`config.mk`:
```
export PLATFORM = asap7
export DESIGN_NAME = rx_bank_ctrl
export DESIGN_NICKNAME = d
export VERILOG_FILES = /design/src/rtl/rx_bank_ctrl.sv
export SDC_FILE = /design/constraint.sdc
export NUM_CORES = 1
export LEC_CHECK = 0
export ABC_AREA = 0
export BUFFER_PORTS_ARGS = -buffer_cell BUFx4_ASAP7_75t_R
export CAP_MARGIN = 15
export CELL_PAD_IN_SITES_DETAIL_PLACEMENT = 2
export CELL_PAD_IN_SITES_GLOBAL_PLACEMENT = 2
export CORE_MARGIN = 2.5
export CORE_UTILIZATION = 38
export CORNER = TC
export CTS_BUF_LIST = BUFx4_ASAP7_75t_R BUFx8_ASAP7_75t_R
export DETAILED_ROUTE_END_ITERATION = 7
export GPL_TIMING_DRIVEN = 0
export PLACE_DENSITY = 0.85
export SYNTH_ARGS = -nofsm -noshare
export SYNTH_HDL_FRONTEND = slang
export SYNTH_SLANG_ARGS = --single-unit
```
`constraint.sdc`:
```
# times in ps, capacitances in fF
create_clock -name clock -period 420 [get_ports clock]
set_clock_uncertainty 20 [all_clocks]
set_input_delay 42 -clock clock [delete_from_list [all_inputs] [get_ports clock]]
set_output_delay 42 -clock clock [all_outputs]
set_load 2 [all_outputs]
```
`src/rtl/rx_bank_ctrl.sv`:
```
// rx_bank_ctrl: GMII receive-side capture controller.
// Finds preamble/SFD, writes frame bytes into one of two packet-buffer banks,
// checks length and error status, and hands completed frames to a consumer
// as {bank, length} descriptors through a two-entry queue. A bank stays owned
// by the consumer until it is explicitly released.

module rx_bank_ctrl #(
    parameter int ADDR_W  = 11,
    parameter int MAX_LEN = 1518,
    parameter int MIN_LEN = 64
) (
    input  logic              clock,
    input  logic              reset_n,
    input  logic              rx_dv,
    input  logic              rx_er,
    input  logic [7:0]        rx_data,
    output logic              wr_en,
    output logic              wr_bank,
    output logic [ADDR_W-1:0] wr_addr,
    output logic [7:0]        wr_data,
    output logic              frm_valid,
    input  logic              frm_ready,
    output logic              frm_bank,
    output logic [ADDR_W-1:0] frm_len,
    input  logic              frm_rel,
    input  logic              frm_rel_bank,
    output logic [15:0]       frm_cnt,
    output logic [15:0]       drop_cnt,
    output logic [2:0]        drop_cause
);

    localparam logic [7:0]        PRE_BYTE = 8'h55;
    localparam logic [7:0]        SFD_BYTE = 8'hD5;
    localparam logic [ADDR_W-1:0] MAX_CNT  = ADDR_W'(MAX_LEN);
    localparam logic [ADDR_W-1:0] MIN_CNT  = ADDR_W'(MIN_LEN);

    localparam logic [2:0] CAUSE_NO_BANK  = 3'd1;
    localparam logic [2:0] CAUSE_RX_ER    = 3'd2;
    localparam logic [2:0] CAUSE_OVERSIZE = 3'd3;
    localparam logic [2:0] CAUSE_RUNT     = 3'd4;
    localparam logic [2:0] CAUSE_PREAMBLE = 3'd5;

    typedef enum logic [2:0] {SYNC, IDLE, PRE, DATA, DROP} state_t;

    // Bank life cycle: free -> being written -> queued as descriptor ->
    // delivered to consumer -> free again on release.
    typedef enum logic [1:0] {B_FREE, B_WRITE, B_QUEUED, B_OUT} bank_st_t;

    state_t            state;
    state_t            state_nx;
    bank_st_t          bank_st [2];
    logic              cur_bank;
    logic [ADDR_W-1:0] counter;

    logic              any_free;
    logic              free_bank;

    logic              do_claim;
    logic              do_write;
    logic              do_push;
    logic              do_discard;
    logic              do_drop;
    logic [2:0]        cause_nx;

    logic [1:0]             q_bank;
    logic [1:0][ADDR_W-1:0] q_len;
    logic                   q_rd_ptr;
    logic                   q_wr_ptr;
    logic [1:0]             q_cnt;
    logic                   q_pop;

    assign any_free  = (bank_st[0] == B_FREE) || (bank_st[1] == B_FREE);
    assign free_bank = (bank_st[0] == B_FREE) ? 1'b0 : 1'b1;

    assign frm_valid = (q_cnt != 2'd0);
    assign frm_bank  = q_bank[q_rd_ptr];
    assign frm_len   = q_len[q_rd_ptr];
    assign q_pop     = frm_valid && frm_ready;

    // Receive state register.
    always_ff @(posedge clock) begin
        if (!reset_n) state <= SYNC;
        else          state <= state_nx;
    end

    // Next-state decode and the per-cycle actions taken on the byte stream.
    always_comb begin
        state_nx   = state;
        do_claim   = 1'b0;
        do_write   = 1'b0;
        do_push    = 1'b0;
        do_discard = 1'b0;
        do_drop    = 1'b0;
        cause_nx   = 3'd0;
        case (state)
            SYNC: begin
                if (!rx_dv) state_nx = IDLE;
            end
            IDLE: begin
                if (rx_dv) begin
                    if (rx_data == PRE_BYTE) begin
                        state_nx = PRE;
                    end else begin
                        state_nx = DROP;
                        do_drop  = 1'b1;
                        cause_nx = CAUSE_PREAMBLE;
                    end
                end
            end
            PRE: begin
                if (!rx_dv) begin
                    state_nx = IDLE;
                    do_drop  = 1'b1;
                    cause_nx = CAUSE_PREAMBLE;
                end else if (rx_data == SFD_BYTE) begin
                    if (any_free) begin
                        state_nx = DATA;
                        do_claim = 1'b1;
                    end else begin
                        state_nx = DROP;
                        do_drop  = 1'b1;
                        cause_nx = CAUSE_NO_BANK;
                    end
                end else if (rx_data != PRE_BYTE) begin
                    state_nx = DROP;
                    do_drop  = 1'b1;
                    cause_nx = CAUSE_PREAMBLE;
                end
            end
            DATA: begin
                if (!rx_dv) begin
                    state_nx = IDLE;
                    if (counter >= MIN_CNT) begin
                        do_push = 1'b1;
                    end else begin
                        do_discard = 1'b1;
                        do_drop    = 1'b1;
                        cause_nx   = CAUSE_RUNT;
                    end
                end else if (rx_er) begin
                    state_nx   = DROP;
                    do_discard = 1'b1;
                    do_drop    = 1'b1;
                    cause_nx   = CAUSE_RX_ER;
                end else if (counter == MAX_CNT) begin
                    state_nx   = DROP;
                    do_discard = 1'b1;
                    do_drop    = 1'b1;
                    cause_nx   = CAUSE_OVERSIZE;
                end else begin
                    do_write = 1'b1;
                end
            end
            DROP: begin
                if (!rx_dv) state_nx = IDLE;
            end
            default: state_nx = SYNC;
        endcase
    end

    // Bank ownership; a release only frees a bank the consumer already holds,
    // and being registered it is not visible to an SFD in the same cycle.
    always_ff @(posedge clock) begin
        if (!reset_n) begin
            bank_st[0] <= B_FREE;
            bank_st[1] <= B_FREE;
        end else begin
            for (int b = 0; b < 2; b++) begin
                if (do_claim && (free_bank == 1'(b)))
                    bank_st[b] <= B_WRITE;
                else if (do_discard && (cur_bank == 1'(b)))
                    bank_st[b] <= B_FREE;
                else if (do_push && (cur_bank == 1'(b)))
                    bank_st[b] <= B_QUEUED;
                else if (q_pop && (frm_bank == 1'(b)))
                    bank_st[b] <= B_OUT;
                else if (frm_rel && (frm_rel_bank == 1'(b)) && (bank_st[b] == B_OUT))
                    bank_st[b] <= B_FREE;
            end
        end
    end

    // Current bank and byte offset of the frame being captured.
    always_ff @(posedge clock) begin
        if (!reset_n) begin
            cur_bank <= 1'b0;
            counter  <= '0;
        end else if (do_claim) begin
            cur_bank <= free_bank;
            counter  <= '0;
        end else if (do_write) begin
            counter  <= counter + 1'b1;
        end
    end

    // Registered buffer write port, one strobe per accepted byte.
    always_ff @(posedge clock) begin
        if (!reset_n) begin
            wr_en   <= 1'b0;
            wr_bank <= 1'b0;
            wr_addr <= '0;
            wr_data <= 8'h00;
        end else begin
            wr_en <= do_write;
            if (do_write) begin
                wr_bank <= cur_bank;
                wr_addr <= counter;
                wr_data <= rx_data;
            end
        end
    end

    // Two-entry descriptor queue; only two banks exist so it never overflows.
    always_ff @(posedge clock) begin
        if (!reset_n) begin
            q_bank   <= '0;
            q_len    <= '0;
            q_rd_ptr <= 1'b0;
            q_wr_ptr <= 1'b0;
            q_cnt    <= 2'd0;
        end else begin
            if (do_push) begin
                q_bank[q_wr_ptr] <= cur_bank;
                q_len[q_wr_ptr]  <= counter;
                q_wr_ptr         <= ~q_wr_ptr;
            end
            if (q_pop) q_rd_ptr <= ~q_rd_ptr;
            case ({do_push, q_pop})
                2'b10:   q_cnt <= q_cnt + 2'd1;
                2'b01:   q_cnt <= q_cnt - 2'd1;
                default: q_cnt <= q_cnt;
            endcase
        end
    end

    // Delivered-frame and drop statistics; the drop counter sticks at all ones.
    always_ff @(posedge clock) begin
        if (!reset_n) begin
            frm_cnt    <= 16'd0;
            drop_cnt   <= 16'd0;
            drop_cause <= 3'd0;
        end else begin
            if (do_push) frm_cnt <= frm_cnt + 16'd1;
            if (do_drop) begin
                drop_cause <= cause_nx;
                if (drop_cnt != 16'hFFFF) drop_cnt <= drop_cnt + 16'd1;
            end
        end
    end

endmodule

```
==> results.toml, run 1 <==
[global_route]
grt_max_degree = 18
grt_pass1_wl_um = 2980
grtUsageTotal = 0.0645
grt_pass1_vias = 5614
grt-ovfl-total = 0

[yosys]
synth_fp_nets = 602
synth_common_cells = "DFFHQNx1, INVx1, NAND2x1"
synthXorXnorAreaFrac = 0.0261
syn-cell-area_um2 = 73.7
yosys_register_bits = 103
synth_ff_type = "DFFHQNx1"
synth_top_area_share = 0.408
yosysMostFrequentCell = "DFFHQNx1"
yosysUniqueCellTypes = 30
synth_compound_area_frac = 0.189
yosysTopAreaCell = "DFFHQNx1"
yosysWarnings = 1
postSynthAreaPerCell_um2 = 0.126
syn_inst = 587
synth_comb_area_leader = "simple AND/OR/NAND/NOR gates"
synth-seq-area-share = 0.408
synth-simple-area-share = 0.295
synthTopCellsByArea = "DFFHQNx1, NAND2x1, OA211x2"
synth-async-reset-ratio = 0
synthAdderAreaFrac = 0

[floorplanning]
die_area_um2 = 358
fp.dieW_um = 18.9
fp.dieH_um = 18.9
start_util = 0.393
core_um2 = 187
io_pins = 84
rows = 50

[critical_path]
slowest_stage = "DFFHQNx1"
path_depth = 8
critical_path.cell_chain = "OR4x1 -> OR5x1 -> OR3x1 -> NAND2x2 -> OA31x2 -> BUFx6f -> AO21x1 -> AND3x2"
rr_worst_depth = 8
crit_family = "simple AND/OR/NAND/NOR gates"
slowest_delay_ps = 73
reg2reg_slack_ps = 11
timing.rr.start = "counter[2]"
worstPathArrival_ps = 445
cp_max_fo = 10
crit_type = "reg2reg"
start_kind = "flip-flop"
endpoint_kind = "flip-flop"
r2r-end = "drop_cnt[5]"
crit_required_ps = 456
crit_buf_inv = 1

[placement]
io_buffers = 81
gp_congestion = 0.540
dpl.cell_count = 768
dp_hpwl_um = 1490

[clock_network]
cts_num_sinks = 103
clk_latency_ps = 69
cts_buffer_depth = 2
root_buffer = "BUFx4"
cts_buffers = 9
clkTransAtPathRegs_ps = 32
h-tree-depth = 3
cts_tree = "built"

[power]
power.internal_uw = 364
ir_worst_vdd_mv = 1.65
p_sw_frac = 0.257
power.density_mw_per_mm2 = 5590
p_switching_uw = 126
seqPwrFrac = 0.593
p_comb_frac = 0.062
leakage_nw = 92.4
clkPwrFrac = 0.346

[drt]
antenna_left = 0
drtIter0Drc = 90
wl_m3_um = 985
drtPass1Iterations = 4
viasPerCell = 7.01
wire_per_inst_um = 2.45
vias = 5585
wl_m4_um = 160
drc = 0
wl_um = 1950
wl_m2_um = 762

[timing]
worst_pin_slew_ps = 74.1
fin_crit_ps = 409
maxSlewHeadroom = 0.768
slew_violations = 0
fin_crit_sh = 0.974
rsz0062_at_grt = "false"
finalHoldViolations = 0
setup-tns-final_ps = 0
fmax_mhz = 2440
setup-violations-final = 0

[hold_path]
hp-start = "rx_data[4]"
hold_class = "in2reg"
hold_path_depth = 3
hold-path-endpoint = "wr_data[4]"

[final_layout]
areaGrowthSynthToFinish_pct = 18.9
n_antenna_cell = 0
layout.nets = 707
final_cell_count_no_fill = 797
drive_gt1_frac = 0.373
fillers = 1244

[flow_run]
maxCapViolCount = 0

[status]
status = "complete, no violations"
==> sequential cells by signal, indices dropped and copies added (netlist names) <==
register	flops
cur_bank	1
wr_data	8
wr_addr	11
q_len	22
q_bank	2
q_cnt	2
q_rd_ptr	1
q_wr_ptr	1
frm_cnt	16
wr_en	1
bank_st	4
drop_cnt	16
drop_cause	3
state	3
wr_bank	1
counter	11
==> power by group through the flow <==
stage / combinational (mW) / clock, mW / sequential, mW
finish: 0.0303 / 0.169 / 0.290
global route: 0.0318 / 0.178 / 0.290
CTS: 0.0303 / 0.171 / 0.290
detailed placement: 0.0281 / 0 / 0.304
global placement: 0.0276 / 0 / 0.304
floorplan: 0.0187 / 0 / 0.304
==> worst max-delay path by stage <==
stage | start | to | slack [ps]
finish | counter[2] | drop_cnt[5] | 11
global placement | state[2] | q_len[9] | -7
global route | counter[2] | drop_cnt[5] | 2
detailed placement | state[2] | q_len[4] | -10
floorplan | counter[7] | drop_cnt[9] | 34
CTS | counter[7] | drop_cnt[5] | 8
==> stage by stage <==
step	utilization	worst slack [ps]	hold WS [ps]	instance area, µm²	power [mW]
after detailed placement	0.453	-10.3	34.2	84.9	0.332
after global placement	0.453	-7.16	33.8	84.9	0.331
final	0.468	11.0	7.10	87.6	0.490
after floorplan	-	34.0	32.0	73.7	0.322
after CTS	0.467	8.31	4.11	87.5	0.491
after global routing	0.468	2.25	1.58	87.6	0.501
==> cell usage in the layout, fill, tap and decap left out, types with 7 or more instances in the layout <==
master,netlist,final
OAI21x1,8,8
BUFx2,27,36
NOR2x1,10,10
OR5x1,10,10
INVx1,90,90
AND2x2,34,34
OR3x1,28,28
OR2x2,7,7
OR4x1,17,17
AND4x1,8,8
BUFx4,0,90
AOI21x1,19,19
XNOR2x2,12,12
OA211x2,50,50
AND3x1,33,33
OA21x2,9,9
NAND2x1,75,75
AO21x1,23,23
DFFHQNx1,103,103
==> cell families (layout without fill, tap and decap cells) <==
group           Yosys count  after routing
xor+xnor                 12             12
flops                   103            103
compound gates          120            120
simple gates            234            234
buf+inv                 118            228
==> metal layers <==
metal	share of wire	vias up	GRT usage
M5	0.023	0	0.0156
M3	0.50	214	0.138
M2	0.39	3117	0.130
M7	0	-	0
M1	-	2202	-
M4	0.082	52	0.0277
M6	0	0	0
==> final cells by class <==
class	count	area (µm²)	share of cell area
multi-input cells	366	37.6	0.429
flip-flops and latches	103	30.0	0.343
repair buffers	94	9.26	0.106
inverters	90	3.94	0.0449
well taps	100	2.92	0.0333
plain buffers	28	2.13	0.0243
clock buffers	11	1.27	0.0145
clock inverters	5	0.496	0.00566
==> timing repair <==
item | in CTS | in global routing
resized for setup | 0 | 1
setup buffers | 1 | 2
hold endpoints to repair | 9 | 0
endpoints found under the setup margin | 8 | 3
pin swaps | 0 | 0
hold buffers | 10 | 0
==> tightest hold or removal path, cell delays in order <==
cell and delay, ps:
BUFx2 15, BUFx4 25, OA211x2 31
Note: power is estimated with default switching activity, not from simulation.
==> inputs of run 2 (changes only) <==
--- a/config.mk
+++ b/config.mk
@@ -17,6 +17,7 @@
 export DETAILED_ROUTE_END_ITERATION = 7
 export GPL_TIMING_DRIVEN = 0
 export PLACE_DENSITY = 0.85
+export REMOVE_ABC_BUFFERS = 1
 export SYNTH_ARGS = -nofsm -noshare
 export SYNTH_HDL_FRONTEND = slang
 export SYNTH_SLANG_ARGS = --single-unit
==> results.toml, run 2 (synthesized netlist as in run 1, its figures left out) <==
[status]
status = "complete, no violations"

[flow_run]
maxCapViolCount = 0

[critical_path]
start_kind = "flip-flop"
crit_required_ps = 457
critPathCapture = "frm_cnt[12]"
reg2reg_slack_ps = 13
worstPathArrival_ps = 444
crit_type = "reg2reg"
timing.rr.start = "state[2]"
endpoint_kind = "flip-flop"
cp-startpoint = "state[2]"
r2r-end = "frm_cnt[12]"
cp_max_fo = 12
rr_worst_depth = 7

[timing]
fmax_mhz = 2460
layout_setup_ws_ps = 13.0
setup-violations-final = 0
fin_crit_sh = 0.969
fin_crit_ps = 407
setup-tns-final_ps = 0
slew_violations = 0
worst_pin_slew_ps = 221
rsz0062_at_grt = "false"
finalHoldViolations = 0
maxSlewHeadroom = 0.311

[global_route]
grtUsagem2 = 0.124
m3_usage = 0.117
grtUsagem4 = 0.0220
grt-ovfl-total = 0
grtUsageTotal = 0.0576
grt_pass1_vias = 5414
grt_pass1_wl_um = 2740
grt-busiest-layer = "M2"
grt_max_degree = 92

[final_layout]
drive_gt1_frac = 0.358
areaGrowthSynthToFinish_pct = 17.4
largest_register = "q_len"
largest_reg_flops = 22
layout.nets = 685
final_cell_mix = "DFFHQNx1, BUFx4, INVx1, NAND2x1, OA211x2"
n_antenna_cell = 0
reg_top3 = "q_len x22, drop_cnt x16, frm_cnt x16"
final_common_cell = "DFFHQNx1"
post-route-util = 0.462

[drt]
viasPerCell = 7.00
wl_um = 1740
drc = 0
wire_per_inst_um = 2.24
antenna_left = 0
drtIter0Drc = 110
vias = 5420
drtPass1Iterations = 3

[power]
finalPower_uw = 479
power.density_mw_per_mm2 = 5540
leakage_nw = 91.1
ir_worst_vdd_mv = 1.73

[clock_network]
root_buffer = "BUFx4"
cts_buffer_depth = 2
clkTransAtPathRegs_ps = 32
clk_latency_ps = 68
cts_tree = "built"
h-tree-depth = 3
cts_buffers = 9
cts_num_sinks = 103

[placement]
io_buffers = 83
dp_hpwl_um = 1280
post-place-ws_ps = -8.21
gp_congestion = 0.553

[floorplanning]
fp.dieH_um = 18.9
rows = 50
core_um2 = 187
start_util = 0.393
fp.dieW_um = 18.9
die_area_um2 = 358
io_pins = 84

[hold_path]
hold_class = "in2reg"
[run 2: worst min path at each step]
stage / startpoint / end / slack [ps] / cells past startpoint
after CTS: rx_data[5] / wr_data[5] / 5 / 3
after floorplan: reset_n / bank_st[0][1] / 24 / 1
after global placement: drop_cnt[15] / drop_cnt[15] / 34 / 1
after global routing: rx_data[5] / wr_data[5] / 2 / 3
final: rx_data[3] / wr_data[3] / 8 / 3
after detailed placement: drop_cnt[15] / drop_cnt[15] / 35 / 1
[run 2: cell type report]
cell class	instances	area, µm²
flip-flops and latches	103	30.0
well taps	100	2.92
clock buffers	10	1.09
fillers	1247	101
inverters	90	3.97
repair buffers	100	10.1
multi-input cells	366	37.7
clock inverters	5	0.729
[run 2: stage by stage]
| step | cell area [µm²] | hold WS, ps | cells |
|---|---|---|---|
| finish | 86.5 | 7.80 | 774 |
| detailed placement | 83.5 | 35.2 | 745 |
| global placement | 83.0 | 33.6 | 742 |
| global route | 86.5 | 2.40 | 774 |
| floorplan | 71.6 | 23.9 | 559 |
| CTS | 86.1 | 4.78 | 770 |
[run 2: where the power goes]
| group | switching [mW] | internal [mW] |
|---|---|---|
| sequential | 0.00195 | 0.289 |
| combinational | 0.0153 | 0.0118 |
| clock | 0.106 | 0.0547 |
| total | 0.123 | 0.356 |
[run 2: per-layer routing]
layer  share of wire  vias to the layer above  wire (µm)
M4             0.075                       57        131
M1                 -                     2157          -
M5             0.028                        0         49
M2              0.41                     2981        711
M7                 0                        -          0
M3              0.49                      225        845
M6                 0                        0          0
[run 2: repair_timing]
action                                 4_1_cts  5_1_grt
setup buffers                                0        4
setup endpoints to repair                   14        8
endpoints found under the hold margin        9        0
hold buffers                                10        0
resized for setup                            3        1
[run 2: worst max-delay path: stages (launching register included)]
cell	delay (ps)
DFFHQNx1	79
INVx2	29
OR4x1	50
OR2x2	46
OR4x2	72
OR4x1	46
XNOR2x2	30
AND2x2	19
==> inputs of run 3 (changes only) <==
--- a/config.mk
+++ b/config.mk
@@ -5,18 +5,19 @@
 export SDC_FILE = /design/constraint.sdc
 export NUM_CORES = 1
 export LEC_CHECK = 0
-export ABC_AREA = 0
+export ABC_AREA = 1
 export BUFFER_PORTS_ARGS = -buffer_cell BUFx4_ASAP7_75t_R
 export CAP_MARGIN = 15
 export CELL_PAD_IN_SITES_DETAIL_PLACEMENT = 2
 export CELL_PAD_IN_SITES_GLOBAL_PLACEMENT = 2
+export CORE_ASPECT_RATIO = 1.5
 export CORE_MARGIN = 2.5
-export CORE_UTILIZATION = 38
+export CORE_UTILIZATION = 39
 export CORNER = TC
 export CTS_BUF_LIST = BUFx4_ASAP7_75t_R BUFx8_ASAP7_75t_R
 export DETAILED_ROUTE_END_ITERATION = 7
 export GPL_TIMING_DRIVEN = 0
-export PLACE_DENSITY = 0.85
+export PLACE_DENSITY = 0.86
 export REMOVE_ABC_BUFFERS = 1
 export SYNTH_ARGS = -nofsm -noshare
 export SYNTH_HDL_FRONTEND = slang
==> results.toml, run 3 <==
[hold_path]
hp-start = "frm_ready"
hold-path-endpoint = "q_rd_ptr"
hold_path_depth = 4
hold_class = "in2reg"

[final_layout]
reg_top3 = "q_len x22, drop_cnt x16, frm_cnt x16"
largest_reg_flops = 22
drive_gt1_frac = 0.384
n_antenna_cell = 0
final_common_cell = "DFFHQNx1"
layout.nets = 775
areaGrowthSynthToFinish_pct = 15.8
largest_register = "q_len"
final_cell_count_no_fill = 894
final_cell_mix = "DFFHQNx1, INVx1, BUFx4, NAND2x1, OA21x2"

[timing]
slew_violations = 0
fin_crit_sh = 0.938
setup-tns-final_ps = 0
layout_setup_ws_ps = 26.2
fin_crit_ps = 394
finalHoldViolations = 0
worst_pin_slew_ps = 236
maxSlewHeadroom = 0.261
fmax_mhz = 2540
rsz0062_at_grt = "false"
setup-violations-final = 0

[clock_network]
cts_num_sinks = 103
h-tree-depth = 3
cts_tree = "built"
cts_buffers = 9
root_buffer = "BUFx4"
clkTransAtPathRegs_ps = 32
clk_latency_ps = 69
cts_buffer_depth = 2

[critical_path]
start_kind = "flip-flop"
worstPathArrival_ps = 428
reg2reg_slack_ps = 26
r2r-end = "bank_st[1][0]"
endpoint_kind = "flip-flop"
crit_type = "reg2reg"
crit_required_ps = 455
cp_max_fo = 14
rr_worst_depth = 10
timing.rr.start = "q_rd_ptr"

[yosys]
yosysTopAreaCell = "DFFHQNx1"
syn-cell-area_um2 = 83.7
synth-seq-area-share = 0.359
yosysUniqueCellTypes = 36
postSynthAreaPerCell_um2 = 0.124
yosysMostFrequentCell = "DFFHQNx1"
yosysWarnings = 1
syn_inst = 674
synthTopCellsByArea = "DFFHQNx1, NAND2x1, AOI21x1"
yosys_register_bits = 103
synth_ff_type = "DFFHQNx1"
synth_top_area_share = 0.359
synth-async-reset-ratio = 0
synth_common_cells = "DFFHQNx1, INVx1, NAND2x1"

[placement]
io_buffers = 83
dp_hpwl_um = 1500
dpl.cell_count = 862
gp_congestion = 0.524
post-place-ws_ps = -147

[global_route]
grtUsageTotal = 0.0634
grt-ovfl-total = 0
grt_pass1_wl_um = 3160
grt_max_degree = 73
grt_pass1_vias = 6098

[floorplanning]
die_area_um2 = 389
fp.dieH_um = 22.9
fp.dieW_um = 17.0
core_um2 = 208
start_util = 0.401
io_pins = 84
rows = 65

[power]
seqPwrFrac = 0.573
p_sw_frac = 0.280
finalPower_uw = 520
clkPwrFrac = 0.289
leakage_nw = 98.2
power.internal_uw = 375
p_switching_uw = 145
power.density_mw_per_mm2 = 5370
ir_worst_vdd_mv = 1.69
p_comb_frac = 0.138

[drt]
wl_um = 2010
viasPerCell = 6.31
antenna_left = 0
drc = 0
drtPass1Iterations = 2
drtIter0Drc = 77
wire_per_inst_um = 2.24
vias = 5641

[status]
status = "complete, no violations"

[flow_run]
maxCapViolCount = 0
==> run 3: power by group through the flow <==
stage / combinational (mW) / clock (mW) / sequential [mW]
final: 0.0717 / 0.150 / 0.298
after global routing: 0.0759 / 0.163 / 0.298
after CTS: 0.0729 / 0.154 / 0.298
after detailed placement: 0.0692 / 0 / 0.311
after global placement: 0.0672 / 0 / 0.311
after floorplan: 0.0446 / 0 / 0.310
==> run 3: area by class of cell <==
type | instances | area [µm²]
fill | 1391 | 112
sequential | 103 | 30.0
inverter | 115 | 5.38
multi-input combinational | 430 | 46.1
clock inverter | 5 | 0.423
clock buffer | 10 | 1.02
timing repair buffer | 101 | 10.2
tap | 130 | 3.79
==> run 3: routing by layer <==
| metal | routed length, µm | global-route usage |
|---|---|---|
| M7 | 0 | 0 |
| M6 | 0 | 0 |
| M5 | 86 | 0.0220 |
| M4 | 108 | 0.0209 |
| M3 | 1120 | 0.149 |
| M2 | 691 | 0.111 |
==> run 3: repair_timing <==
action | 4_1_cts | 5_1_grt
endpoints found under the setup margin | 46 | 9
pin swaps | 1 | 0
resized for setup | 4 | 2
cloned | 0 | 0
hold endpoints to repair | 8 | 0
setup buffers | 4 | 0
hold buffers | 13 | 0
==> run 3: worst max-delay path by stage <==
stage / start / to / slack, ps / cells after the start
floorplan: counter[1] / counter[0] / -37 / 8
global placement: counter[1] / counter[0] / -132 / 8
detailed placement: counter[1] / counter[0] / -147 / 8
CTS: q_rd_ptr / frm_bank / 8 / 4
global route: q_rd_ptr / bank_st[1][0] / 9 / 11
finish: q_rd_ptr / bank_st[1][0] / 26 / 10
==> run 3: critical path: stages (launching register included) <==
cell and delay [ps]:
DFFHQNx1 109, INVx3 56, AND2x2 38, AOI21x1 19
AND2x2 31, AOI21x1 19, NAND2x1 21, AOI21x1 13
AOI21x1 22, OAI21x1 16, AOI21x1 12
==> run 3: cells by family after synthesis <==
family          count (synthesis)  synth area share
buf+inv                       141            0.0918
simple gates                  242             0.289
compound gates                174             0.234
xor+xnor                       14            0.0268
flops                         103             0.359
==> run 3: metrics by stage <==
stage / utilization / hold WS [ps] / instance area, µm²
global placement: 0.449 / 32.9 / 93.6
detailed placement: 0.450 / 33.8 / 93.9
CTS: 0.464 / 8.30 / 96.8
floorplan: - / 22.5 / 81.3
global route: 0.465 / 5.33 / 96.9
finish: 0.465 / 12.1 / 96.9
